**config.mk**
```make
export PLATFORM = ihp-sg13g2
export DESIGN_NAME = occupancy_ctrl_flat
export DESIGN_NICKNAME = d
export VERILOG_FILES = /design/src/rtl/occupancy_pkg.sv /design/src/rtl/occupancy_ctrl_if.sv /design/src/rtl/btn_debounce.sv /design/src/rtl/occupancy_ctrl.sv /design/src/flat_wrapper.sv
export SDC_FILE = /design/constraint.sdc
export NUM_CORES = 1
export LEC_CHECK = 0
export BUFFER_PORTS_ARGS = -buffer_cell sg13g2_buf_2
export CAP_MARGIN = 20
export CORE_MARGIN = 20
export CORE_UTILIZATION = 51
export CTS_CLUSTER_DIAMETER = 100
export CTS_CLUSTER_SIZE = 8
export DETAILED_ROUTE_END_ITERATION = 8
export PLACE_DENSITY = 0.74
export SLEW_MARGIN = 30
export SYNTH_ARGS = -nofsm -noshare
export SYNTH_HDL_FRONTEND = slang
export SYNTH_SLANG_ARGS = --single-unit
```
**constraint.sdc**
```tcl
create_clock -name clock -period 1.3 [get_ports clock]
set_input_delay 0.13 -clock clock [delete_from_list [all_inputs] [get_ports clock]]
set_output_delay 0.13 -clock clock [all_outputs]
set_load 0.02 [all_outputs]
```
**src/rtl/occupancy_pkg.sv**
```systemverilog
// Shared types and constant helpers for the classroom occupancy controller.
package occupancy_pkg;

    typedef enum logic [1:0] {
        OFF   = 2'd0,
        COUNT = 2'd1,
        FULL  = 2'd2
    } state_t;

    typedef logic [3:0] bcd_digit_t;

    typedef struct packed {
        bcd_digit_t tens;
        bcd_digit_t ones;
    } bcd_pair_t;

    // Repeated subtraction keeps this a pure constant helper; only called on parameters.
    function automatic bcd_pair_t to_bcd(input int value);
        bcd_pair_t r;
        int        rem;
        rem    = value;
        r.tens = '0;
        for (int i = 0; i < 9; i++) begin
            if (rem >= 10) begin
                rem    = rem - 10;
                r.tens = r.tens + 4'd1;
            end
        end
        r.ones = rem[3:0];
        return r;
    endfunction

endpackage

```
**src/rtl/occupancy_ctrl_if.sv**
```systemverilog
// Board-side signal bundle: raw switch/buttons in, BCD digits and LEDs out.
interface occupancy_ctrl_if;
    import occupancy_pkg::*;

    logic       sw_enable;
    logic       inc_btn;
    logic       dec_btn;
    bcd_digit_t bcd_ones;
    bcd_digit_t bcd_tens;
    logic       display_on;
    logic       led_warn;
    logic       led_full;
    logic       rejected;

    modport master (
        output sw_enable, inc_btn, dec_btn,
        input  bcd_ones, bcd_tens, display_on, led_warn, led_full, rejected
    );

    modport slave (
        input  sw_enable, inc_btn, dec_btn,
        output bcd_ones, bcd_tens, display_on, led_warn, led_full, rejected
    );

endinterface

```
**src/rtl/btn_debounce.sv**
```systemverilog
// Two-flop synchroniser, stable-count debouncer and one-cycle rising-edge pulse
// for a raw asynchronous pushbutton.
module btn_debounce #(
    parameter int DEBOUNCE_CYCLES = 500000
) (
    input  logic clock,
    input  logic reset,
    input  logic btn_i,
    output logic req_o
);

    localparam int CNT_W = $clog2(DEBOUNCE_CYCLES);

    logic             meta_q;
    logic             sync_q;
    logic             level_q, level_d;
    logic             prev_q;
    logic [CNT_W-1:0] cnt_q, cnt_d;

    // A mismatch must persist for DEBOUNCE_CYCLES cycles; any return to the old level restarts.
    always_comb begin
        level_d = level_q;
        cnt_d   = '0;
        if (sync_q != level_q) begin
            if (cnt_q == CNT_W'(DEBOUNCE_CYCLES - 1)) begin
                level_d = sync_q;
            end else begin
                cnt_d = cnt_q + 1'b1;
            end
        end
    end

    always_ff @(posedge clock) begin
        if (reset) begin
            meta_q  <= 1'b0;
            sync_q  <= 1'b0;
            level_q <= 1'b0;
            prev_q  <= 1'b0;
            cnt_q   <= '0;
        end else begin
            meta_q  <= btn_i;
            sync_q  <= meta_q;
            level_q <= level_d;
            prev_q  <= level_q;
            cnt_q   <= cnt_d;
        end
    end

    assign req_o = level_q & ~prev_q;

endmodule

```
**src/rtl/occupancy_ctrl.sv**
```systemverilog
// Occupancy sequencer: arbitrates debounced enter/exit requests onto a BCD counter
// and drives the digit/LED outputs. Define OCC_BLINK_EN to blink led_full while full.
module occupancy_ctrl
    import occupancy_pkg::*;
#(
    parameter int CAPACITY        = 20,
    parameter int WARN_LEVEL      = 10,
    parameter int DEBOUNCE_CYCLES = 500000,
    parameter int BLINK_HALF      = 12500000
) (
    input  logic             clock,
    input  logic             reset,
    occupancy_ctrl_if.slave  bus
);

    localparam bcd_pair_t CAP_BCD  = to_bcd(CAPACITY);
    localparam bcd_pair_t WARN_BCD = to_bcd(WARN_LEVEL);

    if (CAPACITY < 1 || CAPACITY > 99) begin : g_bad_capacity
        $error("CAPACITY must be within 1..99");
    end
    if (WARN_LEVEL >= CAPACITY) begin : g_bad_warn
        $error("WARN_LEVEL must be below CAPACITY");
    end
    if (BLINK_HALF < 1) begin : g_bad_blink
        $error("BLINK_HALF must be at least 1");
    end

    function automatic bcd_pair_t bcd_inc(input bcd_pair_t v);
        bcd_pair_t r;
        r = v;
        if (v.ones == 4'd9) begin
            r.ones = '0;
            r.tens = v.tens + 4'd1;
        end else begin
            r.ones = v.ones + 4'd1;
        end
        return r;
    endfunction

    function automatic bcd_pair_t bcd_dec(input bcd_pair_t v);
        bcd_pair_t r;
        r = v;
        if (v.ones == 4'd0) begin
            r.ones = 4'd9;
            r.tens = v.tens - 4'd1;
        end else begin
            r.ones = v.ones - 4'd1;
        end
        return r;
    endfunction

    logic      sw_meta_q, sw_sync_q;
    logic      inc_req, dec_req;
    state_t    state_q, state_d;
    bcd_pair_t occ_q, occ_d;
    logic      rejected_q, rejected_d;
    logic      display_on;
    logic      full_phase;

    btn_debounce #(.DEBOUNCE_CYCLES(DEBOUNCE_CYCLES)) u_inc_db (
        .clock (clock),
        .reset (reset),
        .btn_i (bus.inc_btn),
        .req_o (inc_req)
    );

    btn_debounce #(.DEBOUNCE_CYCLES(DEBOUNCE_CYCLES)) u_dec_db (
        .clock (clock),
        .reset (reset),
        .btn_i (bus.dec_btn),
        .req_o (dec_req)
    );

    // Switch-off wins over any request; simultaneous inc/dec cancel without a reject.
    always_comb begin
        state_d    = state_q;
        occ_d      = occ_q;
        rejected_d = 1'b0;
        unique case (state_q)
            OFF: begin
                occ_d = '0;
                if (sw_sync_q) begin
                    state_d = COUNT;
                end
            end
            COUNT: begin
                if (!sw_sync_q) begin
                    state_d = OFF;
                    occ_d   = '0;
                end else if (inc_req && !dec_req) begin
                    occ_d = bcd_inc(occ_q);
                    if (occ_d == CAP_BCD) begin
                        state_d = FULL;
                    end
                end else if (dec_req && !inc_req) begin
                    if (occ_q != '0) begin
                        occ_d = bcd_dec(occ_q);
                    end else begin
                        rejected_d = 1'b1;
                    end
                end
            end
            FULL: begin
                if (!sw_sync_q) begin
                    state_d = OFF;
                    occ_d   = '0;
                end else if (inc_req && !dec_req) begin
                    rejected_d = 1'b1;
                end else if (dec_req && !inc_req) begin
                    occ_d   = bcd_dec(occ_q);
                    state_d = COUNT;
                end
            end
            default: begin
                state_d = OFF;
                occ_d   = '0;
            end
        endcase
    end

    always_ff @(posedge clock) begin
        if (reset) begin
            sw_meta_q  <= 1'b0;
            sw_sync_q  <= 1'b0;
            state_q    <= OFF;
            occ_q      <= '0;
            rejected_q <= 1'b0;
        end else begin
            sw_meta_q  <= bus.sw_enable;
            sw_sync_q  <= sw_meta_q;
            state_q    <= state_d;
            occ_q      <= occ_d;
            rejected_q <= rejected_d;
        end
    end

`ifdef OCC_BLINK_EN
    localparam int BLINK_W = $clog2(BLINK_HALF + 1);

    logic [BLINK_W-1:0] blink_cnt_q, blink_cnt_d;
    logic               blink_q, blink_d;

    // Phase restarts at 1 on the edge that enters FULL and is parked at 0 elsewhere.
    always_comb begin
        blink_cnt_d = '0;
        blink_d     = 1'b0;
        if (state_d == FULL) begin
            if (state_q != FULL) begin
                blink_d = 1'b1;
            end else if (blink_cnt_q == BLINK_W'(BLINK_HALF - 1)) begin
                blink_d = ~blink_q;
            end else begin
                blink_cnt_d = blink_cnt_q + 1'b1;
                blink_d     = blink_q;
            end
        end
    end

    always_ff @(posedge clock) begin
        if (reset) begin
            blink_cnt_q <= '0;
            blink_q     <= 1'b0;
        end else begin
            blink_cnt_q <= blink_cnt_d;
            blink_q     <= blink_d;
        end
    end

    assign full_phase = blink_q;
`else
    assign full_phase = 1'b1;
`endif

    assign display_on     = (state_q != OFF);
    assign bus.display_on = display_on;
    assign bus.bcd_ones   = occ_q.ones;
    assign bus.bcd_tens   = occ_q.tens;
    assign bus.led_warn   = display_on && ({occ_q.tens, occ_q.ones} >= {WARN_BCD.tens, WARN_BCD.ones});
    assign bus.led_full   = display_on && (state_q == FULL) && full_phase;
    assign bus.rejected   = rejected_q;

endmodule
```
**src/flat_wrapper.sv**
```systemverilog
// flat-port wrapper written by rule: the top's interface ports become plain ports
module occupancy_ctrl_flat import occupancy_pkg::*;
#(
    parameter int CAPACITY        = 20,
    parameter int WARN_LEVEL      = 10,
    parameter int DEBOUNCE_CYCLES = 500000,
    parameter int BLINK_HALF      = 12500000
)
  (clock, reset, bus_sw_enable, bus_inc_btn, bus_dec_btn, bus_bcd_ones, bus_bcd_tens, bus_display_on, bus_led_warn, bus_led_full, bus_rejected);
  occupancy_ctrl_if bus_i ();
  input  logic clock;
  input  logic reset;
  input wire logic [$bits(bus_i.sw_enable)-1:0] bus_sw_enable;
  input wire logic [$bits(bus_i.inc_btn)-1:0] bus_inc_btn;
  input wire logic [$bits(bus_i.dec_btn)-1:0] bus_dec_btn;
  output wire logic [$bits(bus_i.bcd_ones)-1:0] bus_bcd_ones;
  output wire logic [$bits(bus_i.bcd_tens)-1:0] bus_bcd_tens;
  output wire logic [$bits(bus_i.display_on)-1:0] bus_display_on;
  output wire logic [$bits(bus_i.led_warn)-1:0] bus_led_warn;
  output wire logic [$bits(bus_i.led_full)-1:0] bus_led_full;
  output wire logic [$bits(bus_i.rejected)-1:0] bus_rejected;
  assign bus_i.sw_enable = bus_sw_enable;
  assign bus_i.inc_btn = bus_inc_btn;
  assign bus_i.dec_btn = bus_dec_btn;
  assign bus_bcd_ones = bus_i.bcd_ones;
  assign bus_bcd_tens = bus_i.bcd_tens;
  assign bus_display_on = bus_i.display_on;
  assign bus_led_warn = bus_i.led_warn;
  assign bus_led_full = bus_i.led_full;
  assign bus_rejected = bus_i.rejected;
  occupancy_ctrl #(.CAPACITY(CAPACITY), .WARN_LEVEL(WARN_LEVEL), .DEBOUNCE_CYCLES(DEBOUNCE_CYCLES), .BLINK_HALF(BLINK_HALF)) u_core (.clock(clock), .reset(reset), .bus(bus_i));
endmodule
```
# Word-level counts from Yosys, hierarchy flattened
# Cells that the tools add are included.
# classes
order_cmp,1
muxes,33
n_reduce_logical,16
n_bitwise,6
eq_ne,15
n_addsub,6
# ops
op,n
$mux 8,7
$mux 4,10
$add 19x1->19 const B,2
$eq 19x19->1 const B,2
$pmux 8 s2,1
$mux 2,7
$ne 3x3->1 const B,4
$add 4x1->4 const B,2
$eq 8x6->1 const B,1
$ge 8x5->1 const B,1
$ne 4x4->1 const B,2
$reduce_bool 8->1,1
$sub 4x1->4 const B,2
$mux 1,6
$pmux 2 s3,1
$reduce_or 3->1,2
$reduce_and 5->1,1
$eq 4x4->1 const B,1
$logic_and 1x1->1,4
$logic_not 4->1,1
$not 1->1,4
$reduce_and 2->1,2
$reduce_and 4->1,1
$and 1x1->1,2
8 further kinds,10
# word_totals
out_inout_bits,12
ff_bits,59
in_bits,5
word_cells,93

# Longest topological paths before layout
# Gate-level depths: netlist of the first run.
# depth
depth_word,12
mapped_depth,8
mapped_depth_nobuf,6

# By module
# A second synthesis of the first run with hierarchy kept.
# unflattened
hier_cells,370
hier_area_um2,5991.0
# modules_own_cells
module,seq_area_each_um2,area_each_um2,instances,cells_each
btn_debounce,1126.7,2048.5,2,114
occupancy_ctrl,636.9,1894.0,1,142

# Least setup slack after synthesis of the first run
# No wires, ideal clock.
# synth_timing
path_kind,reg-to-reg
start,register u_core.occ_q (netlist bit u_core.bus.bcd_ones[3])
end,register u_core.state_q[0]
arrival_ps,1167
t_required_ps,1178
period_less_slack_ps,1289
n_path_buf,2
setup_ps,122
path_stages_with_launch,9
setup_slack_ps,11
cell_sequence,dfrbpq_1 buf_8 nor2b_2 and4_1 buf_8 nand3_1 a221oi_1 a21o_1 a21oi_1
# synth_between
elab_chain_len,8
word_cells_on_any_way,13
classes_between,1 x add/sub; 3 x eq/ne; 8 x mux; 1 x reduce/logical
# synth_rtl
element,line_no,source
"start, declared",occupancy_ctrl.sv:56,"bcd_pair_t occ_q, occ_d;"
"start signal, assigned",occupancy_ctrl.sv:127,occ_q <= '0;
"start signal, assigned",occupancy_ctrl.sv:133,occ_q <= occ_d;
$add 4x1->4 / $eq 4x4->1 (equally long branches),"occupancy_ctrl.sv:36, occupancy_ctrl.sv:32",
$mux 4,occupancy_ctrl.sv:32,if (v.ones == 4'd9) begin
$mux 4,occupancy_ctrl.sv:91,end else if (inc_req && !dec_req) begin
$mux 4,occupancy_ctrl.sv:88,if (!sw_sync_q) begin
$mux 4,occupancy_ctrl.sv:80,unique case (state_q)
$eq 8x6->1 (*),occupancy_ctrl.sv:93,if (occ_d == CAP_BCD) begin
$ne 3x3->1 (no line) (*),--,
$reduce_and 5->1 (no line) (*),--,
"end signal, assigned",occupancy_ctrl.sv:132,state_q <= state_d;
"end, declared",occupancy_ctrl.sv:55,"state_t state_q, state_d;"
# Every way passes the cells marked *; elsewhere a longest branch is shown, timed or not. The select of a mux whose other input is x is not followed.
# A chain may end at the register's enable or synchronous reset.

# Worst setup path after layout of the first run
# layout_timing
start,register u_core.u_inc_db.cnt_q[2]
end,register u_core.u_inc_db.cnt_q[13]
# layout_between
elab_chain_len,2
word_cells_on_any_way,3
classes_between,1 x add/sub; 1 x eq/ne; 1 x reduce/logical
# layout_rtl
element,line_no,source
"start, declared",btn_debounce.sv:18,"logic [CNT_W-1:0] cnt_q, cnt_d;"
"start signal, assigned",btn_debounce.sv:45,cnt_q <= cnt_d;
"parallel branches: the longest is 2 deep, another holds $add 19x1->19",--,
# Several ways; the timed one is not identified.

==> summary.md, run 1 <==
| Metric | Value |
|---|---|
| Post-Layout Cell Count | `467` |
| Detail Placement HPWL | `6380 um` |
| Number of storage elements in the synthesis netlist | `59` |
| Area grow syn2layout | `21.9%` |
| Total via count in the routed design | `between 2000 and 2500` |
| Tapcell count | `0` |
| Post-route ant nets | `0` |
| Count of cell types in the netlist | `35` |
| Worst Tran Pin Value | `between 0.2 and 0.25 ns` |
| Final WL | `about 8600 um` |
| Share of post-route cells with drive strength above 1 | `13.9%` |
| Worst path arrival time | `1.43 ns` |
| Violation count after the first detailed-routing iteration | `around 160` |
| Warnings, synthesis | `1` |
| Clock skew after layout | `0.00313 ns` |
| Summed instance area of the synthesized netlist | `5770 um2` |
| Headroom to the max-slew limit | `between 90% and 100%` |
| Maximum number of pins on one net before global-route repair | `17` |
| Number of top-level design ports | `17` |
| Clk slew on worst S/H paths | `around 0.030 ns` |
| # nets final | `roughly 470` |
| Number of fill cells in the layout | `564` |
| Average vias per placed instance | `5.33` |
| Worst setup EP type | `register` |
| Sequential standard cell area | `2890 um2` |
| Max frequency | `819 MHz` |
| Via count of the first global-routing pass | `2503` |
| Area of the multi-input gates | `2670 um2` |
| Worst hold margin | `0.259 ns` |
| DRC errors left | `0` |
| Later-pin clock latency in the skew report | `roughly 0.33 ns` |
| Horizontal die dimension | `146 um` |
| Setup Slack @ Placement | `0.0243 ns` |
| Average footprint of a synthesized cell | `17.1 um2` |
| Drt pass-1 iters | `6` |
| Area of the die | `about 21000 um2` |
| Die Y-Extent | `146 um` |
| Clock Sink Count | `59` |
| Antenna violations before repair | `0` |
| Global-route total usage across every layer | `about 5.9%` |
| Placeable Area | `10800 um2` |
| Global placer's final weighted congestion | `0.486` |
| Accumulated negative setup slack | `0 ns` |
| Final design area excluding fillers | `between 7000 and 8000 um2` |
| Count of endpoints failing setup in the final report | `0` |
| Run status | `complete, but fails checks` |
| CP max FO | `3` |
| Final worst path period need | `between 1 and 1.5 ns` |
| Launching element type of the critical path | `register` |
| Worst-case clock buffer depth | `2` |
| Type of the most critical hold path | `register to register` |
| Aggregate global routing overflow | `0` |
| CTS tree | `built` |
| Synthesized netlist cell count | `approximately 340` |
| H-tree depth reported by CTS | `4` |
| Required time of the critical path | `around 1.5 ns` |
| Wire length per cell | `18.5 um` |
| Sequential cell area fraction in the yosys report | `~50%` |
| Classification of the worst setup path | `register to register` |
| Max-cap violation count | `0` |
| Cell total after placement | `434` |
| Static Leakage | `268 nW` |
| Instance area after placement | `6440 um2` |
| PortBufs | `16` |
| Areal power density over the cells | `569 nW/um2` |
| Hold violation count in the final report | `0` |
| Wire length of the first global-routing pass | `14400 um` |
| Initial core utilization | `53.3%` |
| Post-route worst setup slack | `0.0792 ns` |
| Cts bufs inserted | `17` |
| Final clock period utilization by the worst path | `93.9%` |
| ANT cells | `0` |
| Final max-slew violation count | `0` |
| Clk Tree Root Cell | `sg13g2_buf_4` |
| Max-fanout violation count | `1` |
| Violations in the final reports | `max-fanout violations` |
| Number of placement rows | `27` |
| Largest voltage drop on the vdd net | `0.00681 V` |
[final cells by class]
cell class	count	share of cell area [%]
sequential	59	41.1
multi-input combinational	254	37.9
timing repair buffer	65	8.31
tie	59	6.09
clock buffer	17	5.57
inverter	8	0.619
clock inverter	5	0.387
[worst max-delay path, stage by stage (launching register included)]
cell and delay, ns:
sg13g2_dfrbpq_1 0.20, sg13g2_and4_1 0.20, sg13g2_and4_1 0.20, sg13g2_and4_1 0.21
sg13g2_nand3_1 0.11, sg13g2_xor2_1 0.12, sg13g2_nor2_2 0.05
[routing by layer]
| metal | wire (um) | global-route usage, % |
|---|---|---|
| Metal4 | 254 | 0 |
| Metal3 | 3580 | 9.06 |
| Metal5 | 0 | 0 |
| Metal2 | 4790 | 15.4 |
[sequential cells by signal, summed over array words and instances, names as in the netlist, 2 cells and up]
signal and flops:
u_core.bus.bcd_tens 4, u_core.u_dec_db.cnt_q 19, u_core.state_q 2, u_core.bus.bcd_ones 4, u_core.u_inc_db.cnt_q 19
[per-stage QoR]
step	total power, mW	utilization [%]
finish	4.00	64.9
CTS	4.03	63.9
global placement	2.55	59.4
floorplan	2.54	-
detailed placement	2.56	59.4
global route	4.11	64.9
[what timing repair did]
item | in CTS | in global routing
hold buffers | 4 | 0
setup buffers | 0 | 7
hold endpoints to repair | 6 | 0
resized for setup | 0 | 9
setup endpoints to repair | 0 | 26
[placed cells by master, fill, tap and decap left out, types with 5 or more instances in the layout]
cell type / n
sg13g2_xor2_1: 24
sg13g2_nand3_1: 17
sg13g2_tiehi: 59
sg13g2_inv_1: 13
sg13g2_nand4_1: 9
sg13g2_nand2b_1: 6
sg13g2_dfrbpq_1: 59
sg13g2_and4_1: 7
sg13g2_o21ai_1: 14
sg13g2_buf_2: 20
sg13g2_buf_8: 18
sg13g2_buf_1: 38
sg13g2_nand2_1: 27
sg13g2_nor2b_1: 14
sg13g2_and2_1: 9
sg13g2_xnor2_1: 17
sg13g2_nor2_2: 11
sg13g2_nor2_1: 39
sg13g2_a21oi_1: 12
sg13g2_nor3_1: 5
[power breakdown]
part	switching (mW)	total [mW]	internal, mW
Clock	0.517	1.45	0.936
Sequential	0.00403	2.47	2.47
Combinational	0.0442	0.0720	0.0277
[worst paths after layout]
| path | cells after the start | end | start | slack [ns] |
|---|---|---|---|---|
| worst max-delay path | 6 | u_core.u_inc_db.cnt_q[13] | u_core.u_inc_db.cnt_q[2] | 0.08 |
| worst min-delay path | 1 | u_core.sw_sync_q | u_core.sw_meta_q | 0.26 |
| worst max register to register | 6 | u_core.u_inc_db.cnt_q[13] | u_core.u_inc_db.cnt_q[2] | 0.08 |
| worst min register to register | 1 | u_core.sw_sync_q | u_core.sw_meta_q | 0.26 |
[cell families (layout without fill, tap and decap cells)]
kind of cell	Yosys count	in the layout	share of synthesized area [%]
buffers and inverters	23	95	4.34
other	1	59	0.126
and+or+nand+nor	173	173	27.7
DFF	59	59	50.1
xor gates and xnor gates	41	41	10.3
AOI/OAI and AO/OA	38	38	6.73
muxes	2	2	0.661
[synth_stat cells (all sizes together)]
library cell	instances	area share [%]
nor2b	17	2.8
nand2	29	3.8
mux2	2	0.66
nand3	17	2.7
and2	11	1.8
tiehi	1	0.13
nand2b	8	1.3
and4	8	2.0
or4	2	0.50
nor4	6	1.1
inv	8	0.75
nand3b	4	0.88
nor2	50	7.0
nor3	6	0.94
or3	3	0.66
dfrbpq	59	50
xor2	24	6.0
o21ai	14	2.2
and3	2	0.44
a21oi	12	1.9
nand4	9	1.7
buf	15	3.6
or2	1	0.16
a22oi	4	0.75
xnor2	17	4.3
a21o	4	0.88
a221oi	4	1.0
No activity file was read; power rests on OpenSTA's default activity.
==> run 2, diff against run 1 <==
Settings changed: PLACE_DENSITY 0.74 to 0.73.
==> run 2 against run 1 <==
Net effect: the flow still finishes with violations (max-fanout violations); sequential share of layout area is 0.26 points higher; cell count is 0.64% lower; cell area is 0.44% lower; largest cell class unchanged; clock skew is 0.00088 ns higher; sequential power hardly changed; critical path depth is 1 higher; critical path type unchanged; flip-flop and latch count stayed put; count of clock-buffer cells in the layout stayed put.
==> summary.md, run 2 (synthesis gave the netlist of run 1 again) <==
| Metric | Value |
|---|---|
| ANT cells | `0 (unchanged)` |
| Post-route ant nets | `0 (unchanged)` |
| Crit path largest cell delay | `0.22 ns (was 0.21 ns)` |
| Required time of the critical path | `1.50 ns (was 1.51 ns)` |
| Number of top-level design ports | `17 (unchanged)` |
| Wire length per cell | `18.3 um (was 18.5 um)` |
| Switching share of power | `14.0% (was 14.1%)` |
| Drt pass-1 iters | `4 (was 6)` |
| Aggregate global routing overflow | `0 (unchanged)` |
| Top sig layer | `Metal4 (unchanged)` |
| Final design area excluding fillers | `7000 um2 (was 7030 um2)` |
| Type of the most critical hold path | `register to register (unchanged)` |
| Cell total after placement | `434 (unchanged)` |
| Violation count after the first detailed-routing iteration | `118 (was 163)` |
| Worst-case clock buffer depth | `2 (unchanged)` |
| Worst path arrival time | `1.44 ns (was 1.43 ns)` |
| Detail Placement HPWL | `6280 um (was 6380 um)` |
| Instance area after placement | `6440 um2 (about the same)` |
| Part of the power in registers | `61.9% (was 61.8%)` |
| Top flop regs | `u_core.u_dec_db.cnt_q (19), u_core.u_inc_db.cnt_q (19) (unchanged)` |
| Tapcell count | `0 (unchanged)` |
| Classification of the worst setup path | `register to register (unchanged)` |
| Max frequency | `805 MHz (was 819 MHz)` |
| Accumulated negative setup slack | `0 ns (unchanged)` |
| Launching element type of the critical path | `register (unchanged)` |
| Worst reg-to-reg path cell count | `7 (was 6)` |
| DRC errors left | `0 (unchanged)` |
| Via count of the first global-routing pass | `2546 (was 2503)` |
| Number of fill cells in the layout | `539 (was 564)` |
| PortBufs | `16 (unchanged)` |
| Setup Slack @ Placement | `0.0321 ns (was 0.0243 ns)` |
| Areal power density over the cells | `570 nW/um2 (was 569 nW/um2)` |
| Initial core utilization | `53.3% (unchanged)` |
| Final max-slew violation count | `0 (unchanged)` |
| Final WL | `8500 um (was 8620 um)` |
| Metal2 Routed Length | `4650 um (was 4790 um)` |
| Worst setup path startpoint | `u_core.state_q[1] (was u_core.u_inc_db.cnt_q[2])` |
| Worst R2R Setup Slack | `0.06 ns (was 0.08 ns)` |
| Largest voltage drop on the vdd net | `0.0110 V (was 0.00681 V)` |
| FF-to-FF Start | `u_core.state_q[1] (was u_core.u_inc_db.cnt_q[2])` |
| Clk Tree Root Cell | `sg13g2_buf_4 (unchanged)` |
| Hold violation count in the final report | `0 (unchanged)` |
| Most common cell after layout, fill and taps aside | `sg13g2_tiehi` |
| Destination of the worst register-to-register timing path | `u_core.bus.bcd_ones[1] (was u_core.u_inc_db.cnt_q[13])` |
| Global placer's final weighted congestion | `0.490 (was 0.486)` |
| Metal3 routed WL | `3650 um (was 3580 um)` |
| CTS tree | `built (unchanged)` |
| Wire length of the first global-routing pass | `14200 um (was 14400 um)` |
| Die Y-Extent | `146 um (unchanged)` |
| Clock skew after layout | `0.00401 ns (was 0.00313 ns)` |
| Maximum number of pins on one net before global-route repair | `17 (unchanged)` |
| Clock power frac | `36.3% (was 36.4%)` |
| Slowest library cell on the worst path | `sg13g2_dfrbpq_1 (was sg13g2_and4_1)` |
| Global-route total usage across every layer | `5.79% (was 5.91%)` |
| Number of cells on the critical path | `7 (was 6)` |
| Area of the die | `21400 um2 (unchanged)` |
| Share of post-route cells with drive strength above 1 | `14.4% (was 13.9%)` |
| Violations in the final reports | `max-fanout violations (unchanged)` |
| Number of placement rows | `27 (unchanged)` |
| # nets final | `466 (was 469)` |
| Later-pin clock latency in the skew report | `0.33 ns (about the same)` |
| CP delay by family, top | `simple AND/OR/NAND/NOR gates (unchanged)` |
| CP max FO | `8 (was 3)` |
| Count of endpoints failing setup in the final report | `0 (unchanged)` |
| Horizontal die dimension | `146 um (unchanged)` |
| Post-Layout Cell Count | `464 (was 467)` |
| Buf+Inv Stages, Crit Path | `1 (was 0)` |
| Clk slew on worst S/H paths | `0.03 ns (about the same)` |
| Max-cap violation count | `0 (unchanged)` |
| Final worst path period need | `1.24 ns (was 1.22 ns)` |
| Combinational Power Share | `1.8% (about the same)` |
| Static Leakage | `275 nW (was 268 nW)` |
| Worst setup EP type | `register (unchanged)` |
| Total net switching power | `0.561 mW (was 0.565 mW)` |
| Antenna violations before repair | `0 (unchanged)` |
| Leading cell types in the layout, fill and taps excluded | `sg13g2_tiehi (59), sg13g2_dfrbpq_1 (56), sg13g2_nor2_1 (39) (was sg13g2_dfrbpq_1 (59), sg13g2_tiehi (59), sg13g2_nor2_1 (39))` |
| Average vias per placed instance | `5.37 (was 5.33)` |
| Area grow syn2layout | `21.4% (was 21.9%)` |
| Util after Layout | `64.7% (was 64.9%)` |
| H-tree depth reported by CTS | `4 (unchanged)` |
| Worst setup endpoint | `u_core.bus.bcd_ones[1] (was u_core.u_inc_db.cnt_q[13])` |
| Worst Tran Pin Value | `0.237 ns (was 0.219 ns)` |
| Cell-by-cell listing of the critical path | `nor2b_1, nand2_1, nand2_2, buf_1, mux2_1, o21ai_1, a21oi_1 (was and4_1, and4_1, and4_1, nand3_1, xor2_1, nor2_2)` |
| Headroom to the max-slew limit | `90.6% (was 91.3%)` |
| Internal power | `3.43 mW (about the same)` |
| Post-route worst setup slack | `0.0584 ns (was 0.0792 ns)` |
| Placeable Area | `10800 um2 (unchanged)` |
| Cts bufs inserted | `17 (unchanged)` |
| Total via count in the routed design | `2492 (was 2487)` |
| Metal4 routed WL | `194 um (was 254 um)` |
| Run status | `complete, but fails checks (unchanged)` |
| Final clock period utilization by the worst path | `95.5% (was 93.9%)` |
| Clock Sink Count | `59 (unchanged)` |
| Max-fanout violation count | `1 (unchanged)` |
==> run 2: cell count changes in the layout (fill, tap and decap cells not counted), sizes merged <==
cell  before  now
buf       78   75
==> run 2: worst min path at each step <==
stage | to | depth (start not counted) | slack (ns) | from
global placement | u_core.u_inc_db.sync_q | 1 | 0.25 | u_core.u_inc_db.meta_q
detailed placement | u_core.u_inc_db.sync_q | 1 | 0.25 | u_core.u_inc_db.meta_q
finish | u_core.sw_sync_q | 1 | 0.26 | u_core.sw_meta_q
CTS | u_core.sw_sync_q | 1 | 0.26 | u_core.sw_meta_q
floorplan | u_core.sw_meta_q | 1 | 0.22 | bus_sw_enable
global route | u_core.sw_sync_q | 1 | 0.27 | u_core.sw_meta_q
==> run 2: final cells by class <==
type | instances | area (um2) | share of cell area (%)
clock inverter | 5 | 27.2 | 0.389
sequential | 59 | 2900 | 41.4
clock buffer | 17 | 392 | 5.60
multi-input combinational | 254 | 2660 | 38.0
inverter | 8 | 43.5 | 0.622
timing repair buffer | 62 | 555 | 7.93
tie | 59 | 428 | 6.12
==> run 2: power groups by stage <==
stage	sequential [mW]	clock, mW	combinational, mW
3_3_place_gp	2.50	0	0.0596
4_1_cts	2.47	1.48	0.0676
3_5_place_dp	2.50	0	0.0601
5_1_grt	2.47	1.56	0.0801
6_report	2.47	1.45	0.0706
2_1_floorplan	2.50	0	0.0426
==> run 2: routing by layer <==
metal   vias up  global-route usage (%)
Metal1     1387                       -
Metal4        0                       0
Metal3       42                    8.92
Metal5        -                       0
Metal2     1063                    15.0
==> run 2: worst reg2reg max path, stage by stage (launching register included) <==
cell             delay, ns
sg13g2_dfrbpq_1       0.22
sg13g2_nor2b_1        0.14
sg13g2_nand2_1        0.19
sg13g2_nand2_2        0.07
sg13g2_buf_1          0.18
sg13g2_mux2_1         0.15
sg13g2_o21ai_1        0.06
sg13g2_a21oi_1        0.10
==> run 2: metrics by stage <==
stage / total power, mW / hold slack [ns]
floorplan: 2.54 / 0.220
global placement: 2.56 / 0.247
detailed placement: 2.56 / 0.252
CTS: 4.02 / 0.261
global route: 4.11 / 0.271
finish: 3.99 / 0.260
==> run 2: timing repair <==
item	CTS	global route
hold buffers	4	0
resized for setup	0	13
endpoints found under the hold margin	5	0
setup buffers	0	4
endpoints found under the setup margin	0	29
==> run 3, diff against run 2 <==
Settings changed: BUFFER_PORTS_ARGS -buffer_cell sg13g2_buf_2 to default, DONT_BUFFER_PORTS from default to 1, PLACE_DENSITY 0.73 to 0.71.
==> run 3 against run 2 <==
Net effect: the flow still finishes with violations (max-fanout violations); die area stayed put; global-route usage is 0.14 points higher; flip-flop and latch count stayed put; worst setup slack better by 0.016 ns; count of clock-buffer cells in the layout stayed put; critical endpoint is now u_core.u_inc_db.cnt_q[13].
==> summary.md, run 3 (synthesis gave the netlist of run 1 again) <==
| Metric | Value |
|---|---|
| Run status | `complete, but fails checks (unchanged)` |
| Violations in the final reports | `max-fanout violations (unchanged)` |
| Required time of the critical path | `1.51 ns (was 1.50 ns)` |
| Total power | `3.99 mW (about the same)` |
| Metal3 routed WL | `3550 um (was 3650 um)` |
| Max-fanout violation count | `1 (unchanged)` |
| Antenna violations before repair | `0 (unchanged)` |
| Placeable Area | `10800 um2 (unchanged)` |
| Area of the multi-input gates | `2650 um2 (was 2660 um2)` |
| Violation count after the first detailed-routing iteration | `149 (was 118)` |
| Metal2 Routed Length | `4990 um (was 4650 um)` |
| Worst path arrival time | `1.44 ns (about the same)` |
| Setup repair after global routing missed its margin | `yes` |
| Type of the most critical hold path | `register to register (unchanged)` |
| Number of placement rows | `27 (unchanged)` |
| ANT cells | `0 (unchanged)` |
| CTS tree | `built (unchanged)` |
| Post-Layout Cell Count | `452 (was 464)` |
| Share of post-route cells with drive strength above 1 | `11.7% (was 14.4%)` |
| Count of endpoints failing setup in the final report | `0 (unchanged)` |
| Global placer's final weighted congestion | `0.477 (was 0.490)` |
| Cell total after placement | `418 (was 434)` |
| Clock skew after layout | `0.00463 ns (was 0.00401 ns)` |
| Final design area excluding fillers | `6860 um2 (was 7000 um2)` |
| Worst setup path startpoint | `u_core.u_inc_db.cnt_q[2] (was u_core.state_q[1])` |
| Initial core utilization | `53.3% (unchanged)` |
| Hold violation count in the final report | `0 (unchanged)` |
| Final max-slew violation count | `0 (unchanged)` |
| # nets final | `454 (was 466)` |
| Hold Startpoint | `u_core.sw_meta_q (unchanged)` |
| Number of top-level design ports | `17 (unchanged)` |
| DRC errors left | `0 (unchanged)` |
| Cts bufs inserted | `17 (unchanged)` |
| Average vias per placed instance | `5.38 (was 5.37)` |
| Number of fill cells in the layout | `552 (was 539)` |
| CP max FO | `5 (was 8)` |
| Final worst path period need | `1.23 ns (was 1.24 ns)` |
| Die Y-Extent | `146 um (unchanged)` |
| Final WL | `8770 um (was 8500 um)` |
| Metal4 routed WL | `223 um (was 194 um)` |
| Sequential standard cell area | `2890 um2 (was 2900 um2)` |
| Launching element type of the critical path | `register (unchanged)` |
| Classification of the worst setup path | `register to register (unchanged)` |
| Aggregate global routing overflow | `0 (unchanged)` |
| Max-cap violation count | `0 (unchanged)` |
| Detail Placement HPWL | `6210 um (was 6280 um)` |
| Tapcell count | `0 (unchanged)` |
| Post-route ant nets | `0 (unchanged)` |
| Wire length per cell | `19.4 um (was 18.3 um)` |
| Area of the die | `21400 um2 (unchanged)` |
| Largest voltage drop on the vdd net | `0.00521 V (was 0.0110 V)` |
| Wire length of the first global-routing pass | `14500 um (was 14200 um)` |
| Worst setup EP type | `register (unchanged)` |
| Global-route total usage across every layer | `5.93% (was 5.79%)` |
| Leading cell types in the layout, fill and taps excluded | `sg13g2_tiehi (59), sg13g2_dfrbpq_1 (57), sg13g2_nor2_1 (39) (was sg13g2_tiehi (59), sg13g2_dfrbpq_1 (56), sg13g2_nor2_1 (39))` |
| Total via count in the routed design | `2432 (was 2492)` |
| PortBufs | `0 (was 16)` |
| Final clock period utilization by the worst path | `94.3% (was 95.5%)` |
| Max frequency | `816 MHz (was 805 MHz)` |
| Worst-case clock buffer depth | `2 (unchanged)` |
| Worst reg-to-reg path cell count | `6 (was 7)` |
| Static Leakage | `279 nW (was 275 nW)` |
| Top flop regs | `u_core.u_dec_db.cnt_q (19), u_core.u_inc_db.cnt_q (19) (unchanged)` |
| Worst Tran Pin Value | `0.259 ns (was 0.237 ns)` |
| Maximum number of pins on one net before global-route repair | `24 (was 17)` |
| Later-pin clock latency in the skew report | `0.33 ns (about the same)` |
| Cell depth of the worst min-delay path | `1 (unchanged)` |
| Clk slew on worst S/H paths | `0.03 ns (about the same)` |
| Drt pass-1 iters | `4 (unchanged)` |
| H-tree depth reported by CTS | `4 (unchanged)` |
| Clk Tree Root Cell | `sg13g2_buf_4 (unchanged)` |
| FF-to-FF Start | `u_core.u_inc_db.cnt_q[2] (was u_core.state_q[1])` |
| Worst hold margin | `0.256 ns (was 0.260 ns)` |
| Headroom to the max-slew limit | `89.7% (was 90.6%)` |
| Clock Sink Count | `59 (unchanged)` |
| Instance area after placement | `6280 um2 (was 6440 um2)` |
| Area grow syn2layout | `19.0% (was 21.4%)` |
| Via count of the first global-routing pass | `2427 (was 2546)` |
| Areal power density over the cells | `582 nW/um2 (was 570 nW/um2)` |
| Most common cell after layout, fill and taps aside | `sg13g2_tiehi (unchanged)` |
| Horizontal die dimension | `146 um (unchanged)` |
## run 3: path summary, 6_finish.rpt
path                               end  slack [ns]
max          u_core.u_inc_db.cnt_q[13]        0.07
min                   u_core.sw_sync_q        0.26
max reg2reg  u_core.u_inc_db.cnt_q[13]        0.07
min reg2reg           u_core.sw_sync_q        0.26
## run 3: critical path, stage by stage, from the launching register on
cell and delay (ns):
sg13g2_dfrbpq_1 0.20, sg13g2_and4_1 0.20, sg13g2_and4_2 0.23, sg13g2_and4_1 0.20, sg13g2_nand3_1 0.11, sg13g2_xor2_1 0.12, sg13g2_nor2_2 0.05
## run 3: report_power, final
part	switching, mW	internal [mW]
sequential	0.00359	2.47
combinational	0.0445	0.0227
clock	0.518	0.936
## run 3: cell type report
type / count / share of cell area [%]
multi-input cells: 254 / 38.6
repair buffers: 50 / 6.29
inverters: 8 / 0.635
clock inverters: 5 / 0.397
clock buffers: 17 / 5.71
tie cells: 59 / 6.24
flip-flops and latches: 59 / 42.2
## run 3: through the flow
stage	setup TNS (ns)	worst slack (ns)	util, %
finish	0	0.0741	63.4
global route	-0.0366	-0.0356	63.4
CTS	0	0.0181	62.6
detailed placement	0	0.0182	58.0
global placement	0	0.0599	58.0
floorplan	0	0.0108	-
## run 3: metal layers
| metal | share of wire [%] | vias up | GRT usage [%] |
|---|---|---|---|
| Metal1 | - | 1355 | - |
| Metal2 | 57 | 1032 | 15.9 |
| Metal3 | 41 | 45 | 8.70 |
| Metal4 | 2.5 | 0 | 0 |
| Metal5 | 0 | - | 0 |
## run 3: repair_timing
action                                  CTS  global route
endpoints found under the setup margin    1            15
pin swaps                                 0             7
hold endpoints to repair                 23             0
resized for setup                         1            11
hold buffers                              4             0
setup buffers                             0             4
